$ cat config.mk
export PLATFORM = ihp-sg13g2
export DESIGN_NAME = store_v
export DESIGN_NICKNAME = d
export VERILOG_FILES = /design/src/rtl/store_v.sv
export SDC_FILE = /design/constraint.sdc
export NUM_CORES = 1
export LEC_CHECK = 0
export BUFFER_PORTS_ARGS = -buffer_cell sg13g2_buf_2
export CAP_MARGIN = 40
export CORE_MARGIN = 24
export CORE_UTILIZATION = 35
export DETAILED_ROUTE_END_ITERATION = 6
export HOLD_SLACK_MARGIN = 0.12
export PLACE_DENSITY_LB_ADDON = 0.08
export SYNTH_ARGS = -nofsm -noshare
export SYNTH_HDL_FRONTEND = slang
export SYNTH_SLANG_ARGS = --single-unit
$ cat constraint.sdc
create_clock -name clk -period 6.99 [get_ports clk]
set_input_delay 1.0485 -clock clk [delete_from_list [all_inputs] [get_ports clk]]
set_output_delay 1.0485 -clock clk [all_outputs]
set_load 0.01 [all_outputs]
$ cat src/rtl/store_v.sv
// DRAM write-back stage for the STORE opcode: pulls packed tiles from the result
// buffer and writes their elements one byte per beat to consecutive DRAM addresses.
module store_v #(
   parameter int DATA_WIDTH = 8,
   parameter int TILE_WIDTH = 256,
   parameter int ADDR_WIDTH = 24,
   parameter int LEN_WIDTH  = 10
) (
   input  logic                  clk,
   input  logic                  rst,
   input  logic                  valid_in,
   input  logic [ADDR_WIDTH-1:0] dram_addr,
   input  logic [LEN_WIDTH-1:0]  length,
   output logic                  busy,
   output logic                  tile_req,
   input  logic                  tile_valid,
   input  logic [TILE_WIDTH-1:0] tile_in,
   output logic                  mem_we,
   output logic [ADDR_WIDTH-1:0] mem_addr,
   output logic [DATA_WIDTH-1:0] mem_wdata,
   input  logic                  mem_ready,
   output logic                  valid_out
);

   localparam int TILE_ELEMS = TILE_WIDTH / DATA_WIDTH;
   localparam int IDX_W      = $clog2(TILE_ELEMS);
   localparam int CNT_W      = LEN_WIDTH + 1;

   typedef enum logic [1:0] {S_IDLE, S_FETCH, S_WRITE, S_DONE} state_t;

   state_t                  state_q;
   logic [ADDR_WIDTH-1:0]   addr_q;
   logic [LEN_WIDTH-1:0]    len_q;
   logic [CNT_W-1:0]        elem_cnt_q;
   logic [IDX_W-1:0]        tile_idx_q;
   logic [TILE_WIDTH-1:0]   tile_q;
   logic                    busy_q, tile_req_q, mem_we_q, valid_out_q;
   logic [ADDR_WIDTH-1:0]   mem_addr_q;
   logic [DATA_WIDTH-1:0]   mem_wdata_q;

   logic [CNT_W-1:0]        elem_d;
   logic [IDX_W-1:0]        idx_d;
   logic                    last_elem, tile_end;

   assign elem_d    = elem_cnt_q + CNT_W'(1);
   assign idx_d     = tile_idx_q + IDX_W'(1);
   assign last_elem = (elem_d == CNT_W'(len_q));
   assign tile_end  = (tile_idx_q == IDX_W'(TILE_ELEMS - 1));

   // Outputs are precomputed one transition ahead so every port comes straight from a flop.
   always_ff @(posedge clk or posedge rst) begin
      if (rst) begin
         state_q     <= S_IDLE;
         addr_q      <= '0;
         len_q       <= '0;
         elem_cnt_q  <= '0;
         tile_idx_q  <= '0;
         tile_q      <= '0;
         busy_q      <= 1'b0;
         tile_req_q  <= 1'b0;
         mem_we_q    <= 1'b0;
         valid_out_q <= 1'b0;
         mem_addr_q  <= '0;
         mem_wdata_q <= '0;
      end else begin
         case (state_q)
            S_IDLE: begin
               if (valid_in) begin
                  addr_q     <= dram_addr;
                  len_q      <= length;
                  elem_cnt_q <= '0;
                  tile_idx_q <= '0;
                  busy_q     <= 1'b1;
                  if (length == '0) begin
                     state_q     <= S_DONE;
                     valid_out_q <= 1'b1;
                  end else begin
                     state_q    <= S_FETCH;
                     tile_req_q <= 1'b1;
                  end
               end
            end
            S_FETCH: begin
               if (tile_valid) begin
                  tile_q      <= tile_in;
                  tile_idx_q  <= '0;
                  tile_req_q  <= 1'b0;
                  mem_we_q    <= 1'b1;
                  mem_addr_q  <= addr_q + ADDR_WIDTH'(elem_cnt_q);
                  mem_wdata_q <= tile_in[DATA_WIDTH-1:0];
                  state_q     <= S_WRITE;
               end
            end
            S_WRITE: begin
               if (mem_ready) begin
                  elem_cnt_q <= elem_d;
                  tile_idx_q <= idx_d;
                  if (last_elem) begin
                     mem_we_q    <= 1'b0;
                     valid_out_q <= 1'b1;
                     state_q     <= S_DONE;
                  end else if (tile_end) begin
                     mem_we_q   <= 1'b0;
                     tile_req_q <= 1'b1;
                     state_q    <= S_FETCH;
                  end else begin
                     mem_addr_q  <= addr_q + ADDR_WIDTH'(elem_d);
                     mem_wdata_q <= tile_q[DATA_WIDTH*int'(idx_d) +: DATA_WIDTH];
                  end
               end
            end
            S_DONE: begin
               valid_out_q <= 1'b0;
               busy_q      <= 1'b0;
               state_q     <= S_IDLE;
            end
            default: state_q <= S_IDLE;
         endcase
      end
   end

   assign busy      = busy_q;
   assign tile_req  = tile_req_q;
   assign mem_we    = mem_we_q;
   assign mem_addr  = mem_addr_q;
   assign mem_wdata = mem_wdata_q;
   assign valid_out = valid_out_q;

endmodule

==> results by group, run 1 <==
Floorplan
  – Tapcell Cnt: 0
  – Rows: 77
  – Die W: 345.2 um
  – Initial Util: 35.74%
  – Die span in y: 345.2 um
  – Top Ports: 331
  – Die Area: 119100 sq um
  – Core area: 86480 sq um

GRT
  – Routing usage on Metal4: 0%
  – Gr ovfl total: 0
  – Largest net degree at the start of global routing: 9
  – First-pass GRT wire length: 103000 um
  – Initial antenna violation count: 0
  – Metal2 GRT Util: 18.29%
  – Tot GR Track Use: 7.826%
  – Global-route layer with the greatest usage: Metal2
  – Metal3 usage: 13.45%
  – Vias in the first global route: 12846

Clock network
  – Post_cts resized: 0
  – CTS max path bufs: 3
  – Setup bufs post-CTS: 0
  – Worst skew pair latency: 280 ps
  – # hold bufs at CTS: 0
  – CTS tree: built
  – Sink Count: 344
  – Num CTS Buffers: 52
  – CTS root buf: buf_16
  – Clk pin slew, worst setup/hold paths: 30 ps
  – H-tree levels: 3

Finish
  – Final instance area: 36420 sq um
  – Post-layout util: 42.12%
  – P&R area growth vs syn: 17.85%
  – Share of cells above drive strength 1: 23.24%
  – Antenna diode count: 0
  – Total Nets Final: 2022

Min path
  – Hold Crit Class: flop to flop
  – HP Start: mem_we$_DFFE_PP0P_
  – Hold depth: 2

Synthesis
  – Cell Area, Synth: 30910 sq um
  – Post-synthesis register bit count: 344
  – Syn nets: 1607
  – Cell variety after synth: 34
  – Syn avg cell area: 23.56 sq um
  – Synth Flop Type: dfrbpq_1
  – Post-Synthesis Cells: 1312
  – Synth top cells by count: dfrbpq_1 (344), mux2_1 (308), buf_1 (99), mux4_1 (72), o21ai_1 (71)
  – Post-synth top area cell: dfrbpq_1
  – Count leader, synth: dfrbpq_1
  – Yosys warns: 1
  – Main area contributors after synthesis: dfrbpq_1 (55%), mux2_1 (18%), mux4_1 (8.9%)
  – Seq/Total Area, Yosys: 54.53%
  – Synth top area share: 54.53%

Worst setup path
  – WP buf/inv: 4
  – Cell family with most CP delay: buffers and inverters
  – Startpoint types: flop
  – Critical R2R Launch: elem_cnt_q[0]$_DFFE_PP0P_
  – CP Depth: 13
  – Arrival time worst endpoint: 3170 ps
  – Crit path kind: flop to flop
  – R2R cell count: 13
  – Worst Setup SP: elem_cnt_q[0]$_DFFE_PP0P_
  – Crit path capture type: flop
  – Critical path data required time: 7150 ps
  – CP peak stage delay: 420 ps
  – CP cell instances: and4_1, and4_1, mux2_1, a22oi_1, nor4_2, or2_1, o21ai_1, buf_1, buf_1, buf_1, buf_1, nor2_1, a21oi_1
  – Max FO, Critical Path: 8
  – R2r setup slk: 3980 ps
  – Most frequent CP cell: buf_1
  – Slowest CP cell: o21ai_1

STA
  – Final Hold Vio Count: 0
  – Part of the cycle the worst path needs: 43.11%
  – Slew @ Worst Pin: 529.4 ps
  – Hold Slack: 297.4 ps
  – Crit path time final: 3013 ps
  – RSZ-0062 raised after global routing: false
  – Max-fanout violation count: 0
  – # setup viols final: 0
  – Fin Setup TNS: 0 ps
  – Slew headroom: 78.89%
  – Skew final: 4.965 ps
  – Fin. max-slew vios: 0
  – Max Clk Rate: 331.9 MHz

Detailed routing
  – Post-route DRC: 0
  – Routed vias/inst: 6.432
  – Metal2 WL: 37600 um
  – Routed length on Metal4: 372 um
  – 1st-iter DRT viols: 438
  – DRT Pass-1 Iters: 4
  – Avg WL per Cell: 41.65 um
  – Via count: 11128
  – Antenna Nets Post-Route: 0
  – Total routed wirelength: 72060 um
  – Metal3 WL post-DR: 34080 um

Power
  – PwrDens: 225.6 nW/um^2
  – Tot Pwr: 8.218 mW
  – Peak supply drop: 0.002119 V
  – Clock power share: 21.9%
  – Seq pwr share: 52.8%
  – Leakage power: 3394 nW
  – Part of the power in combinational logic: 25.4%
  – Switching pwr: 1.817 mW
  – Switch share: 22.11%
  – Internal Power: 6.398 mW

Placement
  – Port Buffer Count: 330
  – DP Area: 33840 sq um
  – Final RePlAce weighted congestion: 0.5472
  – DP HPWL: 58670 um

Flow run
  – # Max-Cap Violations: 0

Run status
  – Run status: finished, final reports clean
==> metal layers <==
layer / vias up / part of all wire [%]
Metal1: 5883 / -
Metal3: 70 / 47
Metal5: - / 0
Metal4: 0 / 0.52
Metal2: 5175 / 52
==> power by group through the flow <==
stage | Clock [mW] | Combinational (mW) | Sequential, mW
after CTS | 1.81 | 2.13 | 4.35
after detailed placement | 0 | 2.11 | 4.37
after global placement | 0 | 2.12 | 4.36
after floorplan | 0 | 1.66 | 4.24
final | 1.80 | 2.09 | 4.34
after global routing | 1.89 | 2.29 | 4.42
==> metrics by stage <==
stage	setup WS [ps]	cells
4_1_cts	3940	1730
3_3_place_gp	3685	1673
3_5_place_dp	3615	1673
2_1_floorplan	2811	1312
5_1_grt	3692	1730
6_report	3977	1730
==> sequential cells by signal (all words and copies together) (netlist names) <==
register	cells
tile_q	256
addr_q	24
mem_addr	24
elem_cnt_q	11
len_q	10
mem_wdata	8
tile_idx_q	5
state_q	2
busy	1
mem_we	1
tile_req	1
valid_out	1
==> final cells by class <==
type                            instances  area [sq um]
Fill cell                            5064         50060
Sequential cell                       344         16850
Multi-Input combinational cell        817         12700
Timing Repair Buffer                  495          4191
Clock buffer                           57          2586
Inverter                               17         94.35
==> final timing paths <==
kind / to
hold reg to reg: mem_we$_DFFE_PP0P_
max in group asynchronous: tile_q[157]$_DFFE_PP0P_
min in group asynchronous: mem_wdata[2]$_DFFE_PP0P_
hold / removal: mem_we$_DFFE_PP0P_
setup reg to reg: mem_addr[17]$_DFFE_PP0P_
setup / recovery: mem_addr[17]$_DFFE_PP0P_
==> worst reg2reg max path: cells and delay by family, from the launching register on <==
kind | cells | stage delay (ps)
buffers and inverters | 4 | 950
flip-flops | 1 | 260
AND/OR/NAND/NOR | 5 | 880
multiplexers | 1 | 190
AO/OA/AOI/OAI | 3 | 620
==> placed cells by master (no fill, tap or decap), drive strengths merged, types with 15 or more instances in the layout <==
| master | netlist | routed |
|---|---|---|
| a21oi | 54 | 54 |
| buf | 134 | 552 |
| dfrbpq | 344 | 344 |
| inv | 17 | 17 |
| mux2 | 308 | 308 |
| mux4 | 72 | 72 |
| nand2 | 56 | 56 |
| nand2b | 15 | 15 |
| nand3 | 15 | 15 |
| nor2 | 57 | 57 |
| nor2b | 15 | 15 |
| nor3 | 15 | 15 |
| o21ai | 71 | 71 |
| xnor2 | 43 | 43 |
==> logic make-up (layout without fill, tap and decap cells) <==
family / after synthesis / count (layout) / share of synthesized area, %
compound gates: 150 / 150 / 4.866
simple gates: 234 / 234 / 6.775
buf+inv: 151 / 569 / 4.385
mux: 380 / 380 / 26.96
xor+xnor: 53 / 53 / 2.489
flops: 344 / 344 / 54.53
Power figures use the tool's default switching activity.
==> inputs of run 2 (changes only) <==
==> constraint.sdc (replaced) <==
create_clock -name clk -period 3.1 [get_ports clk]
set_input_delay 0.465 -clock clk [delete_from_list [all_inputs] [get_ports clk]]
set_output_delay 0.465 -clock clk [all_outputs]
set_load 0.01 [all_outputs]
==> results by group, run 2 (same netlist as run 1, synthesis figures left out) <==
STA
  – Part of the cycle the worst path needs: 85.26% (+42 points)
  – Max Clk Rate: 378.3 MHz (+14%)
  – # setup viols final: 0 (unchanged)
  – Slew @ Worst Pin: 508.1 ps (-21.24 ps)
  – Final Hold Vio Count: 0 (unchanged)
  – Slew headroom: 79.73% (+0.85 points)
  – Fin Setup TNS: 0 ps (unchanged)
  – RSZ-0062 raised after global routing: false
  – Fin. max-slew vios: 0 (unchanged)
  – Skew final: 7.669 ps (+2.704 ps)
  – Crit path time final: 2643 ps (-369.9 ps)
  – Max-fanout violation count: 0 (unchanged)

Floorplan
  – Rows: 77 (unchanged)
  – Tapcell Cnt: 0 (unchanged)
  – Initial Util: 35.74% (unchanged)
  – Top Ports: 331 (unchanged)
  – Die Area: 119100 sq um (unchanged)
  – Die span in y: 345.2 um (unchanged)
  – Die W: 345.2 um (unchanged)
  – Core area: 86480 sq um (unchanged)

Finish
  – Antenna diode count: 0 (unchanged)
  – Post-layout util: 42.23% (+0.11 points)
  – P&R area growth vs syn: 18.16%
  – Commonest non-fill, non-tap cell in the layout: dfrbpq_1
  – Filler Cell Count: 5053 (-0.22%)
  – Final std cells w/o fill: 1737 (+0.40%)
  – Max reg flops: 256 (unchanged)
  – Top reg by flops: tile_q
  – Total Nets Final: 2029 (+0.35%)
  – Share of cells above drive strength 1: 23.66% (+0.42 points)
  – Most frequent cells in the layout: dfrbpq_1 (344), buf_2 (336), mux2_1 (308)

GRT
  – Vias in the first global route: 12489 (-2.8%)
  – Gr ovfl total: 0 (unchanged)
  – Initial antenna violation count: 0 (unchanged)
  – First-pass GRT wire length: 102100 um (-0.93%)
  – Tot GR Track Use: 7.782% (-0.044 points)
  – Largest net degree at the start of global routing: 9 (unchanged)

Clock network
  – Num CTS Buffers: 52 (unchanged)
  – Clk pin slew, worst setup/hold paths: 30 ps (about the same)
  – Worst skew pair latency: 280 ps (about the same)
  – Sink Count: 344 (unchanged)
  – Post_cts resized: 0 (unchanged)
  – Setup bufs post-CTS: 0 (unchanged)
  – # hold bufs at CTS: 0 (unchanged)
  – H-tree levels: 3 (unchanged)
  – CTS tree: built
  – CTS root buf: buf_16
  – CTS max path bufs: 3 (unchanged)

Flow run
  – # Max-Cap Violations: 0 (unchanged)

Power
  – Peak supply drop: 0.005803 V (+170%)
  – Leakage power: 3391 nW (about the same)
  – PwrDens: 507.3 nW/um^2 (+120%)

Detailed routing
  – Total routed wirelength: 72040 um (about the same)
  – Post-route DRC: 0 (unchanged)
  – 1st-iter DRT viols: 405 (-7.5%)
  – Avg WL per Cell: 41.47 um (-0.43%)
  – DRT Pass-1 Iters: 4 (unchanged)
  – Antenna Nets Post-Route: 0 (unchanged)
  – Routed vias/inst: 6.400 (-0.50%)
  – Via count: 11117 (-0.099%)

Placement
  – Placed Instances: 1680 (+0.42%)
  – DP HPWL: 59060 um (+0.65%)
  – Final RePlAce weighted congestion: 0.5461 (-0.20%)
  – Port Buffer Count: 330 (unchanged)

Worst setup path
  – Startpoint types: flop
  – Arrival time worst endpoint: 2800 ps (-370 ps)
  – FF-to-FF End: mem_addr[16]$_DFFE_PP0P_
  – Critical R2R Launch: elem_cnt_q[0]$_DFFE_PP0P_
  – Max FO, Critical Path: 8 (unchanged)
  – R2R cell count: 13 (unchanged)
  – R2r setup slk: 460 ps (-3520 ps)
  – Crit path capture type: flop
  – Crit path kind: flop to flop
  – Worst Setup SP: elem_cnt_q[0]$_DFFE_PP0P_
  – Critical path data required time: 3250 ps (-3900 ps)

Min path
  – Hold Crit Class: flop to flop
  – Hold depth: 2 (unchanged)
  – HP Start: mem_we$_DFFE_PP0P_
  – WHS Endpoint: mem_we$_DFFE_PP0P_

Run status
  – Run status: finished, final reports clean
run 2: cell types whose count changed in the layout (fill, tap and decap cells not counted):
| cell | delta |
|---|---|
| buf_1 | -2 |
| buf_2 | +6 |
| buf_4 | +2 |
| buf_8 | +1 |
| inv_2 | -1 |
| inv_4 | +1 |
run 2: per-stage QoR:
step | instance area (sq um) | power, mW | hold WS, ps | worst slack [ps]
after floorplan | 30910 | 13.25 | 291.4 | 934.3
after global placement | 33930 | 14.63 | 291.2 | 461.5
after detailed placement | 33930 | 14.63 | 293.7 | 391.7
after CTS | 36520 | 18.71 | 281.1 | 394.9
after global routing | 36520 | 19.39 | 277.5 | 177.1
final | 36520 | 18.53 | 299.4 | 456.9
run 2: worst max-delay path, cell delays in order, from the launching register on:
cell and delay [ps]:
dfrbpq_1 170, buf_1 150, and4_1 260, buf_1 160, and4_1 270, mux2_1 190, a22oi_1 120, nor4_2 100
or2_1 110, o21ai_1 400, buf_1 270, buf_1 190, nor2_1 60, a21oi_1 70
run 2: how the worst max path moves through the flow:
stage | to | slack [ps]
after global routing | mem_addr[16]$_DFFE_PP0P_ | 180
final | mem_addr[16]$_DFFE_PP0P_ | 460
after global placement | mem_addr[15]$_DFFE_PP0P_ | 460
after detailed placement | mem_addr[17]$_DFFE_PP0P_ | 390
after floorplan | addr_q[0]$_DFFE_PP0P_ | 930
after CTS | mem_addr[16]$_DFFE_PP0P_ | 390
run 2: final cells by class:
type	count	area (sq um)	area share [%]
multi-input combinational	817	12700	34.77
clock buffer	57	2586	7.080
timing repair buffer	502	4284	11.73
inverter	17	97.98	0.2683
sequential	344	16850	46.15
run 2: layer usage:
layer / wire (um) / share of wire (%) / GRT usage [%] / vias up
Metal4: 784 / 1.1 / 0.07150 / 0
Metal5: 0 / 0 / 0 / -
Metal2: 37300 / 52 / 18.16 / 5152
Metal3: 33950 / 47 / 13.35 / 65
Metal1: - / - / - / 5900
run 2: report_power, final:
group          switching (mW)  internal [mW]
clock                    1.37           2.67
combinational            1.89           2.83
sequential              0.817           8.95
total                    4.08           14.4
==> inputs of run 3 (changes only) <==
--- a/config.mk
+++ b/config.mk
@@ -12,6 +12,7 @@
 export DETAILED_ROUTE_END_ITERATION = 6
 export HOLD_SLACK_MARGIN = 0.12
 export PLACE_DENSITY_LB_ADDON = 0.08
+export REMOVE_ABC_BUFFERS = 1
 export SYNTH_ARGS = -nofsm -noshare
 export SYNTH_HDL_FRONTEND = slang
 export SYNTH_SLANG_ARGS = --single-unit
==> results by group, run 3 (same netlist as run 1, synthesis figures left out) <==
Worst setup path
  – Crit path kind: flop to flop
  – R2r setup slk: 610 ps (+160 ps)
  – Critical R2R Launch: elem_cnt_q[3]$_DFFE_PP0P_
  – Startpoint types: flop
  – FF-to-FF End: mem_addr[15]$_DFFE_PP0P_
  – Critical path data required time: 3250 ps (about the same)
  – Arrival time worst endpoint: 2640 ps (-160 ps)
  – R2R cell count: 11 (-2)
  – Max FO, Critical Path: 8 (unchanged)
  – Crit path capture type: flop

Placement
  – Dpl ws: 607.4 ps (+215.7 ps)
  – Port Buffer Count: 330 (unchanged)
  – Final RePlAce weighted congestion: 0.5543 (+1.5%)
  – DP HPWL: 57700 um (-2.3%)
  – Placed Instances: 1692 (+0.71%)

Finish
  – Most frequent cells in the layout: dfrbpq_1 (344), buf_2 (342), mux2_1 (308)
  – Filler Cell Count: 5034 (-0.38%)
  – Register area: 16850 sq um (unchanged)
  – Max reg flops: 256 (unchanged)
  – Final std cells w/o fill: 1749 (+0.69%)
  – Antenna diode count: 0 (unchanged)
  – Top reg by flops: tile_q
  – P&R area growth vs syn: 18.40%
  – Share of cells above drive strength 1: 23.73% (+0.066 points)
  – Commonest non-fill, non-tap cell in the layout: dfrbpq_1
  – Post-layout util: 42.32% (+0.088 points)
  – Total Nets Final: 2041 (+0.59%)
  – Area occupied by multi-input gates: 12700 sq um (unchanged)

Run status
  – Run status: finished, final reports clean

Clock network
  – CTS root buf: buf_16
  – Sink Count: 344 (unchanged)
  – Worst skew pair latency: 280 ps (about the same)
  – Setup bufs post-CTS: 0 (unchanged)
  – CTS max path bufs: 3 (unchanged)
  – Num CTS Buffers: 52 (unchanged)
  – Clk pin slew, worst setup/hold paths: 30 ps (about the same)
  – H-tree levels: 3 (unchanged)
  – # hold bufs at CTS: 0 (unchanged)
  – CTS tree: built
  – Post_cts resized: 0 (unchanged)

Floorplan
  – Core area: 86480 sq um (unchanged)
  – Tapcell Cnt: 0 (unchanged)
  – Die span in y: 345.2 um (unchanged)
  – Die Area: 119100 sq um (unchanged)
  – Top Ports: 331 (unchanged)
  – Initial Util: 35.74% (unchanged)
  – Rows: 77 (unchanged)
  – Die W: 345.2 um (unchanged)

STA
  – RSZ-0062 raised after global routing: false
  – Crit path time final: 2486 ps (-156.9 ps)
  – Max-fanout violation count: 0 (unchanged)
  – # setup viols final: 0 (unchanged)
  – Skew final: 6.194 ps (-1.475 ps)
  – Setup slack after layout: 613.8 ps (+156.9 ps)
  – Slew headroom: 75.67% (-4.1 points)
  – Slew @ Worst Pin: 609.9 ps (+101.8 ps)
  – Max Clk Rate: 402.2 MHz (+6.3%)
  – Fin Setup TNS: 0 ps (unchanged)
  – Part of the cycle the worst path needs: 80.20% (-5.1 points)
  – Fin. max-slew vios: 0 (unchanged)
  – Final Hold Vio Count: 0 (unchanged)

Flow run
  – # Max-Cap Violations: 0 (unchanged)

Min path
  – Hold Crit Class: flop to flop
  – WHS Endpoint: mem_addr[5]$_DFFE_PP0P_
  – HP Start: mem_addr[5]$_DFFE_PP0P_
  – Hold depth: 2 (unchanged)

GRT
  – Gr ovfl total: 0 (unchanged)
  – Tot GR Track Use: 7.667% (-0.12 points)
  – Largest net degree at the start of global routing: 9 (unchanged)
  – Vias in the first global route: 12699 (+1.7%)
  – Initial antenna violation count: 0 (unchanged)
  – First-pass GRT wire length: 101400 um (-0.71%)

Detailed routing
  – Total routed wirelength: 70960 um (-1.5%)
  – Metal3 WL post-DR: 34160 um (+0.60%)
  – Avg WL per Cell: 40.57 um (-2.2%)
  – Antenna Nets Post-Route: 0 (unchanged)
  – Routed length on Metal4: 424 um (-46%)
  – 1st-iter DRT viols: 394 (-2.7%)
  – Via count: 11190 (+0.66%)
  – Post-route DRC: 0 (unchanged)
  – Routed vias/inst: 6.398 (about the same)
  – Metal2 WL: 36380 um (-2.5%)
  – DRT Pass-1 Iters: 4 (unchanged)
  – Top routing layer in use: Metal4

Power
  – Peak supply drop: 0.006604 V (+14%)
  – PwrDens: 503.2 nW/um^2 (-0.81%)
  – Leakage power: 3392 nW (about the same)
  – Tot Pwr: 18.41 mW (-0.61%)
==> run 3: metrics by stage <==
step | cell area, sq um | hold WS (ps)
2_1_floorplan | 29640 | 291.4
3_5_place_dp | 34010 | 295.5
3_3_place_gp | 34010 | 297.0
4_1_cts | 36590 | 292.8
5_1_grt | 36590 | 303.2
6_report | 36590 | 300.3
==> run 3: report_power, final <==
| part | total, mW | internal (mW) | switching, mW |
|---|---|---|---|
| clock network | 4.04 | 2.67 | 1.36 |
| registers | 9.80 | 8.95 | 0.855 |
| logic | 4.58 | 2.83 | 1.75 |
| total | 18.4 | 14.4 | 3.96 |
==> run 3: final cells by class <==
class	count	area share, %
Timing Repair Buffer	514	11.93
Multi-Input combinational cell	817	34.70
Sequential cell	344	46.05
Inverter	17	0.2529
Clock buffer	57	7.065
==> run 3: worst max path at each step <==
stage | startpoint | end | cells past startpoint
2_1_floorplan | tile_valid | mem_addr[0]$_DFFE_PP0P_ | 3
3_3_place_gp | elem_cnt_q[1]$_DFFE_PP0P_ | mem_addr[13]$_DFFE_PP0P_ | 11
5_1_grt | elem_cnt_q[3]$_DFFE_PP0P_ | mem_addr[13]$_DFFE_PP0P_ | 12
6_report | elem_cnt_q[3]$_DFFE_PP0P_ | mem_addr[15]$_DFFE_PP0P_ | 11
3_5_place_dp | elem_cnt_q[2]$_DFFE_PP0P_ | mem_addr[15]$_DFFE_PP0P_ | 11
4_1_cts | elem_cnt_q[3]$_DFFE_PP0P_ | mem_addr[12]$_DFFE_PP0P_ | 12
==> run 3: layer usage <==
layer | global-route usage, % | vias to the layer above
Metal3 | 13.47 | 71
Metal2 | 17.55 | 5187
Metal4 | 0 | 0
Metal1 | - | 5932
Metal5 | 0 | -
==> run 3: worst max-delay path: stages (launching register included) <==
cell	delay (ps)
dfrbpq_1	230
and4_1	260
buf_1	170
and4_1	240
buf_1	170
nand4_1	140
a221oi_1	220
nand4_1	370
buf_1	270
a21oi_2	110
xnor2_1	100
a21oi_1	80
